File: src/rtl/coeff_bus_ctrl_if.sv
// Command/response handshake and DSP coefficient port bundled for the coefficient sequencer.
// The slave modport is the sequencer's view and the master modport is the decoder/DSP side.
interface coeff_bus_ctrl_if;
   logic        cmd_valid;
   logic        cmd_ready;
   logic        cmd_write;
   logic [9:0]  cmd_addr;
   logic [7:0]  cmd_wdata;
   logic        rsp_valid;
   logic        rsp_ready;
   logic [7:0]  rsp_rdata;
   logic        rsp_err;
   logic        msg_in;
   logic        coeff_rw;
   logic [9:0]  coeff_addr;
   logic [7:0]  coeff_in;
   logic [7:0]  coeff_read_out;
   logic        flush_req;
   logic [15:0] wr_count;

   modport slave (
      input  cmd_valid, cmd_write, cmd_addr, cmd_wdata, rsp_ready, coeff_read_out,
      output cmd_ready, rsp_valid, rsp_rdata, rsp_err, msg_in, coeff_rw, coeff_addr,
             coeff_in, flush_req, wr_count
   );

   modport master (
      output cmd_valid, cmd_write, cmd_addr, cmd_wdata, rsp_ready, coeff_read_out,
      input  cmd_ready, rsp_valid, rsp_rdata, rsp_err, msg_in, coeff_rw, coeff_addr,
             coeff_in, flush_req, wr_count
   );
endinterface

File: src/rtl/coeff_bus_ctrl.sv
// Single-beat coefficient command sequencer: decodes the global map, mirrors broadcast
// writes into both banks, times reads and returns responses with backpressure.
module coeff_bus_ctrl #(
   parameter int unsigned READ_LAT = 2,
   parameter int unsigned NUM_TAPS = 71,
   parameter int unsigned I_BASE   = 128,
   parameter int unsigned Q_BASE   = 256,
   parameter int unsigned BC_BASE  = 512
) (
   input logic            clk,
   input logic            rst,
   coeff_bus_ctrl_if.slave bus
);

   localparam int unsigned CntW = (READ_LAT > 1) ? $clog2(READ_LAT) : 1;

   typedef enum logic [2:0] {StIdle, StWrI, StWrQ, StRdDrv, StRdCap, StResp} state_e;

   state_e          state_q;
   logic            msg_in_q;
   logic            coeff_rw_q;
   logic [9:0]      coeff_addr_q;
   logic [7:0]      coeff_in_q;
   logic            rsp_valid_q;
   logic [7:0]      rsp_rdata_q;
   logic            rsp_err_q;
   logic            flush_req_q;
   logic [15:0]     wr_count_q;
   logic [9:0]      off_q;
   logic            bc_q;
   logic [CntW-1:0] cnt_q;

   logic [10:0] addr_x;
   logic        in_i;
   logic        in_q;
   logic        in_bc;
   logic        dec_err;
   logic [9:0]  dec_off;
   logic [9:0]  dec_addr;

   always_comb begin
      addr_x  = {1'b0, bus.cmd_addr};
      in_i    = (addr_x >= 11'(I_BASE)) && (addr_x < 11'(I_BASE + NUM_TAPS));
      in_q    = (addr_x >= 11'(Q_BASE)) && (addr_x < 11'(Q_BASE + NUM_TAPS));
      in_bc   = (addr_x >= 11'(BC_BASE)) && (addr_x < 11'(BC_BASE + NUM_TAPS));
      dec_err = !(in_i || in_q || (in_bc && bus.cmd_write));
      dec_off = bus.cmd_addr - 10'(BC_BASE);
      if (in_i) begin
         dec_off = bus.cmd_addr - 10'(I_BASE);
      end else if (in_q) begin
         dec_off = bus.cmd_addr - 10'(Q_BASE);
      end
      // Broadcast writes land on the I bank first; the Q strobe follows from off_q.
      dec_addr = in_bc ? (10'(I_BASE) + dec_off) : bus.cmd_addr;
   end

   always_ff @(posedge clk) begin
      if (rst) begin
         state_q      <= StIdle;
         msg_in_q     <= 1'b0;
         coeff_rw_q   <= 1'b0;
         coeff_addr_q <= '0;
         coeff_in_q   <= '0;
         rsp_valid_q  <= 1'b0;
         rsp_rdata_q  <= '0;
         rsp_err_q    <= 1'b0;
         flush_req_q  <= 1'b0;
         wr_count_q   <= '0;
         off_q        <= '0;
         bc_q         <= 1'b0;
         cnt_q        <= '0;
      end else begin
         flush_req_q <= 1'b0;
         case (state_q)
            StIdle: begin
               if (bus.cmd_valid) begin
                  off_q       <= dec_off;
                  bc_q        <= in_bc;
                  rsp_rdata_q <= '0;
                  rsp_err_q   <= 1'b0;
                  if (dec_err) begin
                     state_q     <= StResp;
                     rsp_valid_q <= 1'b1;
                     rsp_err_q   <= 1'b1;
                  end else if (bus.cmd_write) begin
                     state_q      <= StWrI;
                     msg_in_q     <= 1'b1;
                     coeff_rw_q   <= 1'b1;
                     coeff_addr_q <= dec_addr;
                     coeff_in_q   <= bus.cmd_wdata;
                  end else begin
                     state_q      <= StRdDrv;
                     msg_in_q     <= 1'b1;
                     coeff_rw_q   <= 1'b0;
                     coeff_addr_q <= dec_addr;
                     cnt_q        <= CntW'(READ_LAT - 1);
                  end
               end
            end
            StWrI, StWrQ: begin
               if (wr_count_q != 16'hFFFF) begin
                  wr_count_q <= wr_count_q + 16'd1;
               end
               if ((state_q == StWrI) && bc_q) begin
                  state_q      <= StWrQ;
                  coeff_addr_q <= 10'(Q_BASE) + off_q;
               end else begin
                  state_q      <= StResp;
                  msg_in_q     <= 1'b0;
                  coeff_rw_q   <= 1'b0;
                  coeff_addr_q <= '0;
                  coeff_in_q   <= '0;
                  rsp_valid_q  <= 1'b1;
                  flush_req_q  <= 1'b1;
               end
            end
            StRdDrv: begin
               if (cnt_q == '0) begin
                  state_q  <= StRdCap;
                  msg_in_q <= 1'b0;
               end else begin
                  cnt_q <= cnt_q - 1'b1;
               end
            end
            StRdCap: begin
               state_q      <= StResp;
               coeff_addr_q <= '0;
               rsp_rdata_q  <= bus.coeff_read_out;
               rsp_valid_q  <= 1'b1;
            end
            StResp: begin
               if (bus.rsp_ready) begin
                  state_q     <= StIdle;
                  rsp_valid_q <= 1'b0;
                  rsp_rdata_q <= '0;
                  rsp_err_q   <= 1'b0;
               end
            end
            default: state_q <= StIdle;
         endcase
      end
   end

   assign bus.cmd_ready  = (state_q == StIdle) && !rst;
   assign bus.rsp_valid  = rsp_valid_q;
   assign bus.rsp_rdata  = rsp_rdata_q;
   assign bus.rsp_err    = rsp_err_q;
   assign bus.msg_in     = msg_in_q;
   assign bus.coeff_rw   = coeff_rw_q;
   assign bus.coeff_addr = coeff_addr_q;
   assign bus.coeff_in   = coeff_in_q;
   assign bus.flush_req  = flush_req_q;
   assign bus.wr_count   = wr_count_q;

endmodule
File: src/flat_wrapper.sv
// flat-port wrapper written by rule: the top's interface ports become plain ports
module coeff_bus_ctrl_flat 
#(
   parameter int unsigned READ_LAT = 2,
   parameter int unsigned NUM_TAPS = 71,
   parameter int unsigned I_BASE   = 128,
   parameter int unsigned Q_BASE   = 256,
   parameter int unsigned BC_BASE  = 512
)
  (clk, rst, bus_cmd_valid, bus_cmd_write, bus_cmd_addr, bus_cmd_wdata, bus_rsp_ready, bus_coeff_read_out, bus_cmd_ready, bus_rsp_valid, bus_rsp_rdata, bus_rsp_err, bus_msg_in, bus_coeff_rw, bus_coeff_addr, bus_coeff_in, bus_flush_req, bus_wr_count);
  coeff_bus_ctrl_if bus_i ();
  input logic clk;
  input logic rst;
  input wire logic [$bits(bus_i.cmd_valid)-1:0] bus_cmd_valid;
  input wire logic [$bits(bus_i.cmd_write)-1:0] bus_cmd_write;
  input wire logic [$bits(bus_i.cmd_addr)-1:0] bus_cmd_addr;
  input wire logic [$bits(bus_i.cmd_wdata)-1:0] bus_cmd_wdata;
  input wire logic [$bits(bus_i.rsp_ready)-1:0] bus_rsp_ready;
  input wire logic [$bits(bus_i.coeff_read_out)-1:0] bus_coeff_read_out;
  output wire logic [$bits(bus_i.cmd_ready)-1:0] bus_cmd_ready;
  output wire logic [$bits(bus_i.rsp_valid)-1:0] bus_rsp_valid;
  output wire logic [$bits(bus_i.rsp_rdata)-1:0] bus_rsp_rdata;
  output wire logic [$bits(bus_i.rsp_err)-1:0] bus_rsp_err;
  output wire logic [$bits(bus_i.msg_in)-1:0] bus_msg_in;
  output wire logic [$bits(bus_i.coeff_rw)-1:0] bus_coeff_rw;
  output wire logic [$bits(bus_i.coeff_addr)-1:0] bus_coeff_addr;
  output wire logic [$bits(bus_i.coeff_in)-1:0] bus_coeff_in;
  output wire logic [$bits(bus_i.flush_req)-1:0] bus_flush_req;
  output wire logic [$bits(bus_i.wr_count)-1:0] bus_wr_count;
  assign bus_i.cmd_valid = bus_cmd_valid;
  assign bus_i.cmd_write = bus_cmd_write;
  assign bus_i.cmd_addr = bus_cmd_addr;
  assign bus_i.cmd_wdata = bus_cmd_wdata;
  assign bus_i.rsp_ready = bus_rsp_ready;
  assign bus_i.coeff_read_out = bus_coeff_read_out;
  assign bus_cmd_ready = bus_i.cmd_ready;
  assign bus_rsp_valid = bus_i.rsp_valid;
  assign bus_rsp_rdata = bus_i.rsp_rdata;
  assign bus_rsp_err = bus_i.rsp_err;
  assign bus_msg_in = bus_i.msg_in;
  assign bus_coeff_rw = bus_i.coeff_rw;
  assign bus_coeff_addr = bus_i.coeff_addr;
  assign bus_coeff_in = bus_i.coeff_in;
  assign bus_flush_req = bus_i.flush_req;
  assign bus_wr_count = bus_i.wr_count;
  coeff_bus_ctrl #(.READ_LAT(READ_LAT), .NUM_TAPS(NUM_TAPS), .I_BASE(I_BASE), .Q_BASE(Q_BASE), .BC_BASE(BC_BASE)) u_core (.clk(clk), .rst(rst), .bus(bus_i));
endmodule
File: config.mk
export PLATFORM = asap7
export DESIGN_NAME = coeff_bus_ctrl_flat
export DESIGN_NICKNAME = d
export VERILOG_FILES = /design/src/rtl/coeff_bus_ctrl_if.sv /design/src/rtl/coeff_bus_ctrl.sv /design/src/flat_wrapper.sv
export SDC_FILE = /design/constraint.sdc
export NUM_CORES = 1
export LEC_CHECK = 0
export BUFFER_PORTS_ARGS = -buffer_cell BUFx4_ASAP7_75t_R
export CAP_MARGIN = 10
export CELL_PAD_IN_SITES_DETAIL_PLACEMENT = 0
export CELL_PAD_IN_SITES_GLOBAL_PLACEMENT = 2
export CORE_MARGIN = 1
export CORE_UTILIZATION = 38
export CORNER = TC
export CTS_CLUSTER_SIZE = 12
export DETAILED_ROUTE_END_ITERATION = 8
export PLACE_DENSITY = 0.95
export SLEW_MARGIN = 20
export SYNTH_ARGS = -nofsm -noshare
export SYNTH_HDL_FRONTEND = slang
export SYNTH_SLANG_ARGS = --single-unit
File: constraint.sdc
# times in ps, capacitances in fF
create_clock -name clk -period 740 [get_ports clk]
set_input_delay 74 -clock clk [delete_from_list [all_inputs] [get_ports clk]]
set_output_delay 74 -clock clk [all_outputs]
set_load 2 [all_outputs]
File: asap7_excerpts/config.mk
# From asap7/config.mk (excerpt)
# The design's config.mk overrides what is set with ?=.
export DONT_USE_CELLS          = *x1p*_ASAP7* *xp*_ASAP7*
export DONT_USE_CELLS          += SDF* ICG*
export IO_PLACER_H             ?= M4
export IO_PLACER_V             ?= M5
export PLACE_DENSITY ?= 0.60
export MIN_ROUTING_LAYER       ?= M2
export MIN_CLK_ROUTING_LAYER   ?= M4
export MAX_ROUTING_LAYER       ?= M7
File: asap7_excerpts/tech.lef
# From asap7/lef/asap7_tech_1x_201209.lef (excerpt)
LAYER M2
  TYPE ROUTING ;
  DIRECTION HORIZONTAL ;
  WIDTH 0.018 ;
  PITCH 0.045 0.036 ;
END M2
LAYER M3
  TYPE ROUTING ;
  DIRECTION VERTICAL ;
  PITCH 0.036 ;
  WIDTH 0.018 ;
END M3
LAYER M4
  TYPE ROUTING ;
  DIRECTION HORIZONTAL ;
  PITCH 0.048 ;
  WIDTH 0.024 ;
END M4
LAYER M5
  TYPE ROUTING ;
  DIRECTION VERTICAL ;
  PITCH 0.048 ;
  WIDTH 0.024 ;
END M5
LAYER M6
  TYPE ROUTING ;
  DIRECTION HORIZONTAL ;
  PITCH 0.064 ;
  WIDTH 0.032 ;
END M6
LAYER M7
  TYPE ROUTING ;
  DIRECTION VERTICAL ;
  PITCH 0.064 ;
  WIDTH 0.032 ;
  TYPE ROUTING ;
  DIRECTION VERTICAL ;
END M7
# From asap7/lef/asap7sc7p5t_28_R_1x_220121a.lef (excerpt)
SITE asap7sc7p5t
  CLASS CORE ;
  SIZE 0.054 BY 0.270 ;
END asap7sc7p5t
File: asap7_excerpts/setRC.tcl
# From asap7/setRC.tcl (excerpt)
# kohm/um and fF/um, for estimates until the routed wires are extracted.
set_layer_rc -layer M2 -resistance 4.62311E-02 -capacitance 1.84542E-01
set_layer_rc -layer M3 -resistance 3.63251E-02 -capacitance 1.53955E-01
set_layer_rc -layer M4 -resistance 2.03083E-02 -capacitance 1.89434E-01
set_layer_rc -layer M5 -resistance 1.93005E-02 -capacitance 1.71593E-01
set_layer_rc -layer M6 -resistance 1.18619E-02 -capacitance 1.76146E-01
set_layer_rc -layer M7 -resistance 1.25311E-02 -capacitance 1.47030E-01
set_wire_rc -signal -resistance 3.23151E-02 -capacitance 1.73323E-01
set_wire_rc -clock -resistance 5.13971E-02 -capacitance 1.44549E-01
File: asap7_excerpts/cells.lib
/* Parts of the Liberty data used for synthesis and timing (excerpt, values as in the source).
   Cells: for some kinds of gate, the type with the most total area after synthesis (run 1). It also
   covers part of the worst setup path after synthesis (run 1). Delay tables are given for some arcs
   of that path, cut to the rows and columns near its slews and loads. All files have the units and
   conditions of the first. Everything else is left out. */
/* asap7/lib/NLDM/asap7sc7p5t_INVBUF_RVT_TT_nldm_220122.lib.gz */
library (asap7sc7p5t_INVBUF_RVT_TT_nldm_211120) {
  delay_model : table_lookup;
  capacitive_load_unit (1,ff);
  leakage_power_unit : "1pW";
  time_unit : "1ps";
  voltage_unit : "1V";
  nom_temperature : 25;
  nom_voltage : 0.7;
  operating_conditions (PVT_0P7V_25C) {
    process : 1;
    temperature : 25;
    voltage : 0.7;
  }
  cell (INVx1_ASAP7_75t_R) {
    area : 0.04374;
    leakage_power () {
      value : 51.1588;
    }
    pin (Y) {
      direction : output;
      function : "!A";
      max_capacitance : 46.08;
    }
    pin (A) {
      direction : input;
      capacitance : 0.619928;
      rise_capacitance : 0.619928;
      fall_capacitance : 0.619647;
    }
  }
}
/* asap7/lib/NLDM/asap7sc7p5t_OA_RVT_TT_nldm_211120.lib.gz */
library (asap7sc7p5t_OA_RVT_TT_nldm_211120) {
  lu_table_template (delay_template_7x7_x1) {
    variable_1 : input_net_transition;
    variable_2 : total_output_net_capacitance;
  }
  cell (OA211x2_ASAP7_75t_R) {
    area : 0.11664;
    leakage_power () {
      value : 158.446;
    }
    pin (Y) {
      direction : output;
      function : "(A1 * B * C) + (A2 * B * C)";
      max_capacitance : 92.16;
    }
    pin (A1) {
      direction : input;
      capacitance : 0.488092;
      rise_capacitance : 0.483123;
      fall_capacitance : 0.488092;
    }
    pin (A2) {
      direction : input;
      capacitance : 0.516908;
      rise_capacitance : 0.516651;
      fall_capacitance : 0.516908;
    }
    pin (B) {
      direction : input;
      capacitance : 0.393812;
      rise_capacitance : 0.393812;
      fall_capacitance : 0.387549;
    }
    pin (C) {
      direction : input;
      capacitance : 0.404454;
      rise_capacitance : 0.404454;
      fall_capacitance : 0.395856;
    }
  }
  cell (OA21x2_ASAP7_75t_R) {
    area : 0.10206;
    pin (Y) {
      direction : output;
      function : "(A1 * B) + (A2 * B)";
      max_capacitance : 92.16;
      timing () {
        related_pin : "A2";
        timing_sense : positive_unate;
        timing_type : combinational;
        cell_fall (delay_template_7x7_x1) {
          index_1 ("10, 20, 40");
          index_2 ("1.44, 2.88");
          values ( \
            "25.1128, 28.5773", \
            "28.2634, 31.7266", \
            "34.282, 37.7652" \
          );
        }
      }
    }
    pin (A1) {
      direction : input;
      capacitance : 0.554684;
      rise_capacitance : 0.547145;
      fall_capacitance : 0.554684;
    }
    pin (A2) {
      direction : input;
      capacitance : 0.584891;
      rise_capacitance : 0.583924;
      fall_capacitance : 0.584891;
    }
    pin (B) {
      direction : input;
      capacitance : 0.572654;
      rise_capacitance : 0.572654;
      fall_capacitance : 0.565111;
    }
  }
}
/* asap7/lib/NLDM/asap7sc7p5t_SEQ_RVT_TT_nldm_220123.lib */
library (asap7sc7p5t_SEQ_RVT_TT_nldm_220123) {
  lu_table_template (delay_template_7x7) {
    variable_1 : input_net_transition;
    variable_2 : total_output_net_capacitance;
  }
  cell (DFFHQNx1_ASAP7_75t_R) {
    area : 0.2916;
    leakage_power () {
      value : 229.737;
    }
    pin (QN) {
      direction : output;
      function : "IQN";
      max_capacitance : 46.08;
      timing () {
        related_pin : "CLK";
        timing_sense : non_unate;
        timing_type : rising_edge;
        cell_fall (delay_template_7x7) {
          index_1 ("5, 10");
          index_2 ("2.88, 5.76");
          values ( \
            "58.9449, 71.3712", \
            "60.6831, 73.1098" \
          );
        }
      }
    }
    pin (CLK) {
      direction : input;
      capacitance : 0.474736;
      rise_capacitance : 0.474467;
      fall_capacitance : 0.474736;
    }
    pin (D) {
      direction : input;
      capacitance : 0.558822;
      rise_capacitance : 0.558822;
      fall_capacitance : 0.555706;
    }
    ff (IQN,IQNN) {
      clocked_on : "CLK";
      next_state : "!D";
    }
  }
}
/* asap7/lib/NLDM/asap7sc7p5t_SIMPLE_RVT_TT_nldm_211120.lib.gz */
library (asap7sc7p5t_SIMPLE_RVT_TT_nldm_211120) {
  lu_table_template (delay_template_7x7_x1) {
    variable_1 : input_net_transition;
    variable_2 : total_output_net_capacitance;
  }
  cell (NAND2x1_ASAP7_75t_R) {
    area : 0.08748;
    leakage_power () {
      value : 91.2355;
    }
    pin (Y) {
      direction : output;
      function : "(!A) + (!B)";
      max_capacitance : 46.08;
    }
    pin (A) {
      direction : input;
      capacitance : 0.990183;
      rise_capacitance : 0.990183;
      fall_capacitance : 0.953971;
    }
    pin (B) {
      direction : input;
      capacitance : 0.990331;
      rise_capacitance : 0.988843;
      fall_capacitance : 0.990331;
    }
  }
  cell (NOR3x2_ASAP7_75t_R) {
    area : 0.2916;
    pin (Y) {
      direction : output;
      function : "(!A * !B * !C)";
      max_capacitance : 92.16;
      timing () {
        related_pin : "C";
        timing_sense : negative_unate;
        timing_type : combinational;
        cell_rise (delay_template_7x7_x1) {
          index_1 ("5, 10, 20");
          index_2 ("1.44, 2.88");
          values ( \
            "12.25, 15.1724", \
            "13.7097, 16.6431", \
            "15.9975, 19.035" \
          );
        }
      }
    }
    pin (A) {
      direction : input;
      capacitance : 2.66285;
      rise_capacitance : 2.66285;
      fall_capacitance : 2.65501;
    }
    pin (B) {
      direction : input;
      capacitance : 2.60414;
      rise_capacitance : 2.50222;
      fall_capacitance : 2.60414;
    }
    pin (C) {
      direction : input;
      capacitance : 2.40228;
      rise_capacitance : 2.28919;
      fall_capacitance : 2.40228;
    }
  }
  cell (OR3x2_ASAP7_75t_R) {
    area : 0.10206;
    pin (Y) {
      direction : output;
      function : "(A) + (B) + (C)";
      max_capacitance : 92.16;
      timing () {
        related_pin : "B";
        timing_sense : positive_unate;
        timing_type : combinational;
        cell_fall (delay_template_7x7_x1) {
          index_1 ("20, 40");
          index_2 ("1.44, 2.88, 5.76");
          values ( \
            "37.7936, 41.9452, 48.5763", \
            "42.6835, 46.7935, 53.415" \
          );
        }
      }
    }
    pin (A) {
      direction : input;
      capacitance : 0.59146;
      rise_capacitance : 0.59146;
      fall_capacitance : 0.590717;
    }
    pin (B) {
      direction : input;
      capacitance : 0.551112;
      rise_capacitance : 0.539741;
      fall_capacitance : 0.551112;
    }
    pin (C) {
      direction : input;
      capacitance : 0.58047;
      rise_capacitance : 0.568895;
      fall_capacitance : 0.58047;
    }
  }
  cell (OR4x1_ASAP7_75t_R) {
    area : 0.10206;
    pin (Y) {
      direction : output;
      function : "(A) + (B) + (C) + (D)";
      max_capacitance : 46.08;
      timing () {
        related_pin : "C";
        timing_sense : positive_unate;
        timing_type : combinational;
        cell_fall (delay_template_7x7_x1) {
          index_1 ("10, 20, 40");
          index_2 ("2.88, 5.76");
          values ( \
            "47.6996, 58.7343", \
            "49.7185, 60.7637", \
            "53.553, 64.5761" \
          );
        }
      }
    }
    pin (A) {
      direction : input;
      capacitance : 0.596175;
      rise_capacitance : 0.596175;
      fall_capacitance : 0.592498;
    }
    pin (B) {
      direction : input;
      capacitance : 0.551855;
      rise_capacitance : 0.541074;
      fall_capacitance : 0.551855;
    }
    pin (C) {
      direction : input;
      capacitance : 0.547777;
      rise_capacitance : 0.537029;
      fall_capacitance : 0.547777;
    }
    pin (D) {
      direction : input;
      capacitance : 0.567232;
      rise_capacitance : 0.554792;
      fall_capacitance : 0.567232;
    }
  }
  cell (OR4x2_ASAP7_75t_R) {
    area : 0.11664;
    pin (Y) {
      direction : output;
      function : "(A) + (B) + (C) + (D)";
      max_capacitance : 92.16;
      timing () {
        related_pin : "B";
        timing_sense : positive_unate;
        timing_type : combinational;
        cell_fall (delay_template_7x7_x1) {
          index_1 ("20, 40, 80");
          index_2 ("2.88, 5.76, 11.52");
          values ( \
            "51.0314, 58.4394, 70.4482", \
            "55.7372, 63.1759, 75.1788", \
            "64.3237, 71.7995, 83.9042" \
          );
        }
      }
    }
    pin (A) {
      direction : input;
      capacitance : 0.594252;
      rise_capacitance : 0.594252;
      fall_capacitance : 0.593237;
    }
    pin (B) {
      direction : input;
      capacitance : 0.551577;
      rise_capacitance : 0.539858;
      fall_capacitance : 0.551577;
    }
    pin (C) {
      direction : input;
      capacitance : 0.548324;
      rise_capacitance : 0.536945;
      fall_capacitance : 0.548324;
    }
    pin (D) {
      direction : input;
      capacitance : 0.565738;
      rise_capacitance : 0.553435;
      fall_capacitance : 0.565738;
    }
  }
}
Yosys cells after proc, flatten, opt, wreduce, memory -nomap -nowiden
Cells that the tools add are included.
{"block": "word_totals", "ff_bits": 62, "input_bits": 31}
{"block": "classes", "n_addsub": 7, "n_lt_le_gt_ge": 6, "eq_ne": 14, "muxes": 45, "n_bitwise": 1, "n_reduce_logical": 30}
{"operator": "$mux W10", "count": 6}
{"operator": "$mux W8", "count": 6}
{"operator": "$pmux W10 S3", "count": 1}
{"operator": "$pmux W8 S3", "count": 1}
{"operator": "$mux W1", "count": 18}
{"operator": "$add A16 B1 Y16 const B", "count": 1}
{"operator": "$ne A16 B16 Y1 const B", "count": 1}
{"operator": "$pmux W8 S2", "count": 1}
{"operator": "$mux W3", "count": 5}
{"operator": "$pmux W3 S5", "count": 1}
{"operator": "$reduce_and A5 Y1", "count": 3}
{"operator": "$ne A2 B2 Y1 const B", "count": 7}
{"operator": "$reduce_and A3 Y1", "count": 4}
{"operator": "$add A8 B10 Y10 const A", "count": 1}
{"operator": "$add A9 B10 Y10 const A", "count": 1}
{"operator": "$ge A10 B10 Y1 const B", "count": 1}
{"operator": "$ge A10 B8 Y1 const B", "count": 1}
{"operator": "$ge A10 B9 Y1 const B", "count": 1}
{"operator": "$lt A10 B10 Y1 const B", "count": 1}
{"operator": "$lt A10 B8 Y1 const B", "count": 1}
{"operator": "$lt A10 B9 Y1 const B", "count": 1}
{"operator": "$sub A10 B10 Y10 const B", "count": 1}
{"operator": "$sub A10 B8 Y10 const B", "count": 1}
{"operator": "$sub A10 B9 Y10 const B", "count": 1}
{"operator": "20 further kinds", "count": 37}

Longest topological paths before layout
Gate-level depths: netlist (run 1).
{"block": "logic_depth", "ltp_word": 9, "mapped_depth": 8}

Worst setup path after synthesis (run 1)
OpenSTA, ideal clock, no wires.
{"block": "synth_path", "kind": "flip-flop to flip-flop", "from": "reg u_core.wr_count_q[1] (netlist: u_core.bus.wr_count[1])", "to": "reg u_core.wr_count_q[12] (netlist: u_core.bus.wr_count[12])", "arrival_ps": 258.7, "path_slack_ps": 459.8, "stages_incl_launch_ff": 6, "cell_sequence": "DFFHQNx1 OR4x2 OR4x1 OR3x2 OA21x2 NOR3x2"}
{"block": "synth_via", "elab_chain_cells": 2}
{"element": "start, declared", "line_no": "coeff_bus_ctrl.sv:28", "text": "logic [15:0] wr_count_q;"}
{"element": "start signal, assigned", "line_no": "coeff_bus_ctrl.sv:102", "text": "wr_count_q <= wr_count_q + 16'd1;"}
{"element": "branches (longest 2 deep; another with $add A16 B1 Y16)"}
Several ways; the timed one is not identified.
A chain may end at the register's enable or synchronous reset.

Final worst setup path (run 1)
{"block": "layout_path", "from": "in rst", "to": "out bus_cmd_ready"}
{"block": "layout_via", "elab_chain_cells": 2}
{"element": "start, declared", "line_no": "flat_wrapper.sv:13", "text": "input logic rst;"}
{"element": "$logic_not A1 Y1", "line_no": "coeff_bus_ctrl.sv:144", "text": "assign bus.cmd_ready = (state_q == StIdle) && !rst;"}
{"element": "$logic_and A1 B1 Y1", "line_no": "coeff_bus_ctrl.sv:144"}
{"element": "end, declared", "line_no": "flat_wrapper.sv:20", "text": "output wire logic [$bits(bus_i.cmd_ready)-1:0] bus_cmd_ready;"}
No other way between the ends.

Use of the excerpt's cells after synthesis (run 1)
{"lib_cell": "DFFHQNx1", "count": 62, "area_um2": 18.079}
{"lib_cell": "OA211x2", "count": 33, "area_um2": 3.849}
{"lib_cell": "INVx1", "count": 69, "area_um2": 3.018}
{"lib_cell": "NAND2x1", "count": 22, "area_um2": 1.925}
{"lib_cell": "OA21x2", "count": 16, "area_um2": 1.633}
{"lib_cell": "OR4x2", "count": 4, "area_um2": 0.467}
{"lib_cell": "OR4x1", "count": 4, "area_um2": 0.408}
{"lib_cell": "NOR3x2", "count": 1, "area_um2": 0.292}
{"lib_cell": "OR3x2", "count": 1, "area_um2": 0.102}
{"lib_cell": "types not in the excerpt (30)", "count": 184, "area_um2": 19.173}
{"lib_cell": "total", "count": 396, "area_um2": 48.945}

Slew, load and delay along the worst setup path after synthesis (run 1)
OpenSTA, ideal clock, no wires.
{"block": "synth_path_start", "kind": "flip-flop to flip-flop", "launch_clk_at_ps": 0.0}
{"lib_cell": "DFFHQNx1", "arc": "CLK to QN", "edges": "rise to fall", "input_transition_ps": 0.0, "fanout": 5, "output_load_fF": 3.49, "arc_delay_ps": 59.9, "t_out_ps": 59.9}
{"lib_cell": "OR4x2", "arc": "B to Y", "edges": "fall to fall", "input_transition_ps": 38.9, "fanout": 6, "output_load_fF": 4.25, "arc_delay_ps": 59.0, "t_out_ps": 118.9}
{"lib_cell": "OR4x1", "arc": "C to Y", "edges": "fall to fall", "input_transition_ps": 27.4, "fanout": 6, "output_load_fF": 3.28, "arc_delay_ps": 52.7, "t_out_ps": 171.5}
{"lib_cell": "OR3x2", "arc": "B to Y", "edges": "fall to fall", "input_transition_ps": 31.3, "fanout": 3, "output_load_fF": 2.64, "arc_delay_ps": 44.0, "t_out_ps": 215.5}
{"lib_cell": "OA21x2", "arc": "A2 to Y", "edges": "fall to fall", "input_transition_ps": 18.8, "fanout": 1, "output_load_fF": 2.40, "arc_delay_ps": 30.2, "t_out_ps": 245.7}
{"lib_cell": "NOR3x2", "arc": "C to Y", "edges": "fall to rise", "input_transition_ps": 14.8, "fanout": 1, "output_load_fF": 0.56, "arc_delay_ps": 13.0, "t_out_ps": 258.7}
{"block": "synth_path_end", "arrival_ps": 258.7, "required_time_ps": 718.5, "path_slack_ps": 459.8}

==> results.sh, run 1 <==
export IMPL_grt_pass1_wl_mm=1.55
export IMPL_dp_hpwl_um=708
export IMPL_cts_tree="done"
export IMPL_utilization_pct=46.9
export IMPL_sw_frac_of_total_pct=36.1
export IMPL_drcViolationCount=0
export IMPL_initial_core_util_pct=39.2
export IMPL_finalMaxSlewViolations=0
export IMPL_maxUsedRoutingLayer="M5"
export IMPL_die_w_um=13.3
export IMPL_coreArea_um2=125
export IMPL_cts_sinks=62
export IMPL_setup_violations=0
export IMPL_drt_iter0_drc=56
export IMPL_rsz0062_at_grt="false"
export IMPL_cts_hold_buf=0
export IMPL_syn_mean_instance_area_um2=0.124
export IMPL_wl_m4_um=90
export IMPL_cts_repair_resized=0
export IMPL_cts_buffers=9
export IMPL_worst_ep_arrival_time_ps=314
export IMPL_powerDensity_mw_per_mm2=7630
export IMPL_slew_headroom_pct=51.5
export IMPL_num_antenna_cells=0
export IMPL_combPwrFrac_pct=47.0
export IMPL_insertion_delay_ps=62
export IMPL_gp_congestion=0.551
export IMPL_critical_path_startpoint_type="input pin"
export IMPL_wire_per_inst_um=1.82
export IMPL_crit_path_end_kind="primary output"
export IMPL_ir_worst_vdd_uv=3370
export IMPL_p_seq_share_pct=36.3
export IMPL_wl_m2_um=406
export IMPL_wl_m3_um=445
export IMPL_drive_gt1_share_pct=39.8
export IMPL_port_buffers=78
export IMPL_grt_pass1_vias=3336
export IMPL_layout_nets=489
export IMPL_crit_fanout=41
export IMPL_cts_setup_buffers=0
export IMPL_p_sw_w=0.000162
export IMPL_ys_top_cells_by_area="DFFHQNx1 (37%), OA211x2 (7.9%), INVx1 (6.2%), NAND2x1 (3.9%), AND3x1 (3.6%)"
export IMPL_period_share_pct=52.4
export IMPL_clockBufferDepth=2
export IMPL_finalCriticalPeriod_ps=388
export IMPL_syn2layout_area_growth_pct=19.8
export IMPL_synth_warnings=1
export IMPL_hp_class="input pin to flop"
export IMPL_fp_dieH_um=13.3
export IMPL_internal_power_w=0.000286
export IMPL_synthArstFlopShare_pct=0
export IMPL_ant_nets=0
export IMPL_status="completed"
export IMPL_synth_seq_cells=62
export IMPL_ys_flop_type="DFFHQNx1"
export IMPL_path_class="input pin to primary output"
export IMPL_fmax_mhz=2580
export IMPL_clkPwrFrac_pct=16.7
export IMPL_grt_overflow=0
export IMPL_vias=3611
export IMPL_final_hold_violation_count=0
export IMPL_syn_area_um2=48.9
export IMPL_grt_max_degree=42
export IMPL_worstPathRequired_ps=666
export IMPL_worstMarginPinSlew_ps=155
export IMPL_finClkSkew_ps=3.93
export IMPL_yosysTopAreaCell="DFFHQNx1"
export IMPL_num_io_pins=79
export IMPL_die_area_um2=178
export IMPL_synth_cell_types=39
export IMPL_maxCapViolations=0
export IMPL_synthCells=396
export IMPL_clkTransAtPathRegs_ps=21
export IMPL_fp_row_count=41
export IMPL_p_leak_nw=54.6
export IMPL_h_tree_depth=3
export IMPL_finalWirelength_um=988
export IMPL_grt_total_usage_pct=6.81
export IMPL_root_buffer="BUFx4"
export IMPL_syn_num_nets=427
export IMPL_seq_area_frac_synth_pct=36.9
export IMPL_fin_setup_tns_ps=0
export IMPL_vias_per_cell=6.64
export IMPL_dr_pass1_iters=4
export IMPL_synth_top_area_share_pct=36.9
-- stage by stage --
step / instances / cell area, µm² / setup slack, ps / hold WS [ps] / power, W
global route: 544 / 58.7 / 345 / 42.3 / 0.000465
global placement: 529 / 56.9 / 360 / 57.3 / 0.000376
detailed placement: 529 / 56.9 / 357 / 58.3 / 0.000378
floorplan: 396 / 48.9 / 460 / 54.6 / 0.000340
finish: 544 / 58.7 / 352 / 47.1 / 0.000448
CTS: 544 / 58.7 / 358 / 44.0 / 0.000450
-- Yosys cell counts (5+ instances only) --
cell type / count
AOI22x1: 7
DFFHQNx1: 62
AOI21x1: 5
BUFx3: 7
AND4x1: 10
OR3x1: 17
NOR2x1: 18
AND3x1: 20
AND2x2: 11
OA21x2: 16
BUFx2: 17
AO21x1: 16
OR2x2: 12
INVx1: 69
AOI211x1: 8
OA211x2: 33
NAND2x1: 22
OAI21x1: 7
-- flip-flops by register name, summed over array words and instances (netlist names) --
signal and cells:
u_core.bc_q 1, u_core.bus.coeff_addr 10, u_core.bus.coeff_in 8, u_core.bus.coeff_rw 1
u_core.bus.flush_req 1, u_core.bus.msg_in 1, u_core.bus.rsp_err 1, u_core.bus.rsp_rdata 8
u_core.bus.rsp_valid 1, u_core.bus.wr_count 16, u_core.cnt_q 1, u_core.off_q 10
u_core.state_q 3
-- layout by cell type, fill, tap and decap left out, types with 2 or more instances in the layout --
cell type	synthesis	routed
AO32x1	4	4
BUFx4f	1	2
OAI21x1	7	7
AND2x2	11	11
OR4x1	4	4
NAND2x1	22	22
AND3x1	20	20
AOI21x1	5	5
XOR2x2	4	4
AOI22x1	7	7
BUFx4	0	87
INVx1	69	69
OA211x2	33	33
OR2x2	12	12
AO21x1	16	16
OR3x1	17	17
OR4x2	4	4
OR5x1	3	3
INVx3	0	2
AOI211x1	8	8
NOR2x1	18	18
OA21x2	16	16
BUFx10	0	2
DFFHQNx1	62	62
AND4x1	10	10
XNOR2x2	4	4
-- cells by family after synthesis --
family,share of synthesized area [%]
DFF,36.9
and+or+nand+nor,24.7
xor gates and xnor gates,2.98
buffers and inverters,11.1
AOI/OAI and AO/OA,24.3
-- per-layer routing --
metal  global-route usage (%)  vias to the layer above
M6                          0                        0
M7                          0                        -
M2                       15.4                     1912
M3                       12.0                      187
M1                          -                     1462
M5                       3.08                        0
M4                       3.24                       50
-- layout make-up --
type	instances	area, µm²
Fill cell	668	66.3
Multi-Input combinational cell	237	25.4
Clock buffer	13	1.56
Timing Repair Buffer	79	8.05
Tap cell	82	2.39
Sequential cell	62	18.1
Clock inverter	2	0.146
Inverter	69	3.02
-- worst max-delay path, stage by stage --
cell,delay (ps)
BUFx4,49
INVx1,51
BUFx3,58
AND2x2,39
BUFx4,27
-- power by group through the flow --
stage	clock network, W	logic, W	registers [W]
floorplan	0	0.000183	0.000157
global route	0.0000799	0.000221	0.000164
CTS	0.0000761	0.000212	0.000162
detailed placement	0	0.000211	0.000167
finish	0.0000747	0.000210	0.000162
global placement	0	0.000210	0.000167
-- path summary, 6_finish.rpt --
path,slack (ps),endpoint,depth (start not counted),start
hold / removal,47,u_core.off_q[7],2,bus_cmd_addr[7]
hold reg to reg,57,u_core.bus.wr_count[15],1,u_core.bus.wr_count[15]
setup reg to reg,376,u_core.bus.coeff_in[6],5,u_core.state_q[2]
setup / recovery,352,bus_cmd_ready,5,rst
(Power assumes the default switching activity.)
==> run 2: changes to the inputs <==
CORE_UTILIZATION = 32   (was 38)
PLACE_DENSITY = 0.86   (was 0.95)
clock period = 310 ps   (was 740 ps; I/O delays follow)
==> run 2 against run 1 <==
Critical path depth decreased by 1. Worst hold slack lost 43 ps. Core utilization shrank 5.6 points. Total power rose to 2.6 times the previous value. Design area rose by 5.5%. Sequential power increased by 130%. Sequential share of layout area is 1.6 points lower. First-iteration DRC count did not move. Register-to-register slack lost 360 ps. Critical endpoint unchanged.
==> results.sh, run 2 (synthesized netlist as in run 1, its figures left out) <==
export IMPL_status="completed"
export IMPL_drcViolationCount=0
export IMPL_clockBufferDepth=2
export IMPL_rr_worst_depth=6
export IMPL_worstPathRequired_ps=279
export IMPL_syn2layout_area_growth_pct=26.4
export IMPL_dp_hpwl_um=781
export IMPL_die_w_um=14.4
export IMPL_layout_commonest_cell="BUFx4"
export IMPL_worst_ep_arrival_time_ps=264
export IMPL_die_area_um2=206
export IMPL_cts_buffers=9
export IMPL_vias=3751
export IMPL_initial_core_util_pct=32.7
export IMPL_hold_path_end="u_core.bus.coeff_addr[5]"
export IMPL_regToRegEndpoint="u_core.bus.coeff_in[3]"
export IMPL_p_leak_nw=59.7
export IMPL_crit_fanout=12
export IMPL_rrSetupSlack_ps=18
export IMPL_final_hold_violation_count=0
export IMPL_combPwrFrac_pct=51.0
export IMPL_finalMaxSlewViolations=0
export IMPL_sw_frac_of_total_pct=35.0
export IMPL_finalWirelength_mm=1.06
export IMPL_nFillCells=776
export IMPL_largest_reg_flops=16
export IMPL_rsz0062_at_grt="false"
export IMPL_wire_per_inst_um=1.82
export IMPL_final_setup_worst_slack_ps=15.4
export IMPL_fin_setup_tns_ps=0
export IMPL_reg2reg_from="u_core.state_q[0]"
export IMPL_num_io_pins=79
export IMPL_hp_class="input pin to flop"
export IMPL_clkTransAtPathRegs_ps=23
export IMPL_ant_nets=0
export IMPL_fp_row_count=45
export IMPL_layout_nets=518
export IMPL_drive_gt1_share_pct=43.9
export IMPL_period_share_pct=95.0
export IMPL_powerDensity_mw_per_mm2=18700
export IMPL_dr_pass1_iters=4
export IMPL_p_seq_share_pct=32.1
export IMPL_finClkSkew_ps=3.72
export IMPL_fp_dieH_um=14.4
export IMPL_mostFrequentLayoutCells="BUFx4 (87), INVx1 (69), DFFHQNx1 (60)"
export IMPL_cts_tree="done"
export IMPL_p_sw_w=0.000405
export IMPL_insertion_delay_ps=62
export IMPL_place_ws_ps=10.2
export IMPL_ir_worst_vdd_uv=3260
export IMPL_grt_total_usage_pct=6.35
export IMPL_h_tree_depth=3
export IMPL_root_buffer="BUFx4"
export IMPL_grt_pass1_wl_mm=1.70
export IMPL_clkPwrFrac_pct=16.9
export IMPL_slew_headroom_pct=66.4
export IMPL_coreArea_um2=150
export IMPL_drt_iter0_drc=56
export IMPL_port_buffers=78
export IMPL_crit_path_end_kind="primary output"
export IMPL_gp_congestion=0.557
export IMPL_vias_per_cell=6.45
export IMPL_hold_start="bus_cmd_addr[5]"
export IMPL_cts_sinks=62
export IMPL_critical_path_startpoint_type="flop"
export IMPL_maxCapViolations=0
export IMPL_hold_ws_ps=3.75
export IMPL_finalCriticalPeriod_ps=295
export IMPL_hold_depth=3
export IMPL_path_class="flop to primary output"
export IMPL_num_antenna_cells=0
export IMPL_internal_power_w=0.000751
export IMPL_grt_pass1_vias=3524
export IMPL_setup_violations=0
export IMPL_fmax_mhz=3390
export IMPL_grt_max_degree=51
export IMPL_worstMarginPinSlew_ps=107
export IMPL_grt_overflow=0
run 2: power by group through the flow:
stage	Sequential (W)	Clock, W	Combinational (W)
CTS	0.000373	0.000198	0.000558
global route	0.000375	0.000206	0.000618
global placement	0.000383	0	0.000553
detailed placement	0.000383	0	0.000555
finish	0.000371	0.000195	0.000589
floorplan	0.000375	0	0.000437
run 2: critical path: stages, from the launching register on:
cell	delay [ps]
DFFHQNx2	71
BUFx6f	29
AND3x1	45
AND2x2	30
BUFx4	25
run 2: routing by layer:
metal  track usage [%]  wire (µm)  vias to the layer above
M1                   -          -                     1521
M2                14.9        447                     1985
M3                11.1        467                      196
M4                2.80        104                       49
M5                2.46         39                        0
M6                   0          0                        0
M7                   0          0                        -
run 2: through the flow:
| stage | total power [W] | cells | area [µm²] | utilization, % |
|---|---|---|---|---|
| 2_1_floorplan | 0.000812 | 396 | 48.9 | - |
| 3_3_place_gp | 0.000935 | 557 | 59.0 | 39.5 |
| 3_5_place_dp | 0.000938 | 557 | 59.0 | 39.5 |
| 4_1_cts | 0.00113 | 574 | 61.0 | 40.8 |
| 5_1_grt | 0.00120 | 582 | 61.9 | 41.4 |
| 6_report | 0.00116 | 582 | 61.9 | 41.4 |
run 2: repair_timing:
action | in CTS | in global routing
gates resized for setup | 1 | 1
endpoints found under the setup margin | 1 | 3
hold buffers | 1 | 0
setup buffers | 0 | 8
endpoints found under the hold margin | 4 | 0
pin swaps | 0 | 1
run 2: final cells by class:
type	instances	area, µm²	share of cell area, %
multi-input combinational	237	25.4	41.1
sequential	62	18.1	29.3
timing repair buffer	108	10.8	17.5
inverter	69	3.02	4.88
tap	90	2.62	4.24
clock buffer	15	1.84	2.97
clock inverter	1	0.0729	0.118
run 2: worst max-delay path by stage:
| stage | startpoint | endpoint | slack (ps) | cells after the start |
|---|---|---|---|---|
| 2_1_floorplan | u_core.bus.wr_count[1] | u_core.bus.wr_count[12] | 30 | 5 |
| 3_3_place_gp | u_core.state_q[1] | u_core.bus.coeff_rw | 16 | 5 |
| 3_5_place_dp | u_core.state_q[0] | u_core.bus.coeff_in[3] | 10 | 6 |
| 4_1_cts | u_core.state_q[1] | bus_cmd_ready | 3 | 4 |
| 5_1_grt | u_core.state_q[0] | bus_cmd_ready | 6 | 4 |
| 6_report | u_core.state_q[0] | bus_cmd_ready | 15 | 4 |
==> run 3: changes to the inputs <==
CORE_UTILIZATION = 38   (was 32)
PLACE_DENSITY = 0.95   (was 0.86)
clock period = 380 ps   (was 310 ps; I/O delays follow)
==> run 3 against run 2 <==
Register-to-register slack improved by 37 ps. Sequential share of layout area increased by 1.5 points. Setup slack better by 39 ps. Die area down 14%. Flip-flop and latch count is the same. Wire length down 8.6%. Worst hold slack better by 8.4 ps. Via count down 5.5%. Clock skew down 0.42 ps. Critical path depth increased by 1. Sequential power down 16%. Total power fell by 25%. Critical endpoint is now u_core.bus.coeff_addr[8]. Largest cell class unchanged.
==> results.sh, run 3 (synthesized netlist as in run 1, its figures left out) <==
export IMPL_status="completed"
export IMPL_worstMarginPinSlew_ps=149
export IMPL_clkTransAtPathRegs_ps=20
export IMPL_coreArea_um2=125
export IMPL_powerDensity_mw_per_mm2=14700
export IMPL_grt_total_usage_pct=6.84
export IMPL_cts_hold_buf=0
export IMPL_cts_repair_resized=0
export IMPL_die_area_um2=178
export IMPL_wire_per_inst_um=1.77
export IMPL_dr_pass1_iters=4
export IMPL_layout_nets=493
export IMPL_cts_setup_buffers=0
export IMPL_insertion_delay_ps=61
export IMPL_hp_class="input pin to flop"
export IMPL_rsz0062_at_grt="false"
export IMPL_fin_setup_tns_ps=0
export IMPL_fp_row_count=41
export IMPL_mostFrequentLayoutCells="BUFx4 (87), INVx1 (69), DFFHQNx1 (62)"
export IMPL_drive_gt1_share_pct=40.2
export IMPL_nFillCells=667
export IMPL_cts_sinks=62
export IMPL_crit_chain="XOR2x2 > AND2x2 > AOI21x1 > OA211x2 > AO31x2"
export IMPL_path_class="flop to flop"
export IMPL_finalWirelength_um=968
export IMPL_die_w_um=13.3
export IMPL_grt_pass1_vias=3404
export IMPL_num_antenna_cells=0
export IMPL_clkPwrFrac_pct=15.6
export IMPL_worstPathRequired_ps=429
export IMPL_layout_commonest_cell="BUFx4"
export IMPL_fmax_mhz=3070
export IMPL_clockBufferDepth=2
export IMPL_port_buffers=78
export IMPL_gp_congestion=0.533
export IMPL_syn2layout_area_growth_pct=20.2
export IMPL_crit_fanout=18
export IMPL_cts_buffers=9
export IMPL_slew_headroom_pct=53.6
export IMPL_setup_violations=0
export IMPL_initial_core_util_pct=39.2
export IMPL_finClkSkew_ps=3.30
export IMPL_ant_nets=0
export IMPL_num_io_pins=79
export IMPL_largest_reg_flops=16
export IMPL_internal_power_w=0.000556
export IMPL_drcViolationCount=0
export IMPL_max_stage_delay_ps=100
export IMPL_ir_worst_vdd_uv=6520
export IMPL_grt_max_degree=28
export IMPL_cts_tree="done"
export IMPL_fp_dieH_um=13.3
export IMPL_vias=3544
export IMPL_p_leak_nw=54.9
export IMPL_finalCriticalPeriod_ps=326
export IMPL_vias_per_cell=6.48
export IMPL_grt_overflow=0
export IMPL_root_buffer="BUFx4"
export IMPL_p_seq_share_pct=35.9
export IMPL_grt_pass1_wl_mm=1.58
export IMPL_finalMaxSlewViolations=0
export IMPL_period_share_pct=85.7
export IMPL_dp_hpwl_um=721
export IMPL_worst_ep_arrival_time_ps=375
export IMPL_critical_path_startpoint_type="flop"
export IMPL_combPwrFrac_pct=48.5
export IMPL_cpMaxStageDelayCell="DFFHQNx1"
export IMPL_p_sw_w=0.000310
export IMPL_maxCapViolations=0
export IMPL_utilization_pct=47.1
export IMPL_drt_iter0_drc=88
export IMPL_final_hold_violation_count=0
export IMPL_sw_frac_of_total_pct=35.8
export IMPL_h_tree_depth=3
export IMPL_crit_path_end_kind="flop"
==> run 3: stage by stage <==
stage	area [µm²]	setup slack, ps	power, W	hold WS [ps]	instances
after global routing	58.8	42.5	0.000900	8.26	547
after CTS	58.8	51.3	0.000872	10.7	547
after floorplan	48.9	99.8	0.000663	48.4	396
final	58.8	54.4	0.000866	12.1	547
after global placement	57.3	54.0	0.000739	56.2	533
after detailed placement	57.3	52.9	0.000741	56.5	533
==> run 3: area by class of cell <==
cell class	instances	area, µm²	share of cell area [%]
clock buffer	14	1.55	2.63
inverter	69	3.02	5.13
multi-input combinational	237	25.4	43.2
sequential	62	18.1	30.7
tap	82	2.39	4.06
timing repair buffer	83	8.40	14.3
==> run 3: power groups by stage <==
stage	clock [W]	sequential, W	combinational [W]
after detailed placement	0	0.000320	0.000422
after global placement	0	0.000319	0.000420
after global routing	0.000143	0.000314	0.000442
after floorplan	0	0.000306	0.000357
final	0.000135	0.000311	0.000420
after CTS	0.000137	0.000311	0.000423
==> run 3: final timing paths <==
check	startpoint	to	slack [ps]	cells past startpoint
setup / recovery	u_core.state_q[1]	u_core.bus.coeff_addr[8]	54	5
hold / removal	bus_cmd_addr[8]	u_core.off_q[8]	12	2
setup reg to reg	u_core.state_q[1]	u_core.bus.coeff_addr[8]	54	5
hold reg to reg	u_core.bus.wr_count[15]	u_core.bus.wr_count[15]	56	1
==> run 3: metal layers <==
| layer | vias up | GRT usage [%] | part of all wire [%] | wire, µm |
|---|---|---|---|---|
| M3 | 180 | 12.0 | 44 | 424 |
| M7 | - | 0 | 0 | 0 |
| M2 | 1849 | 15.9 | 42 | 405 |
| M1 | 1469 | - | - | - |
| M6 | 0 | 0 | 0 | 0 |
| M4 | 46 | 3.13 | 9.5 | 92 |
| M5 | 0 | 2.90 | 4.8 | 46 |
==> run 3: critical path: cells and delay by family, from the launching register on <==
| family | cells | cell delay (ps) |
|---|---|---|
| simple gates | 1 | 22 |
| flops | 1 | 100 |
| compound gates | 3 | 141 |
| xor+xnor | 1 | 49 |
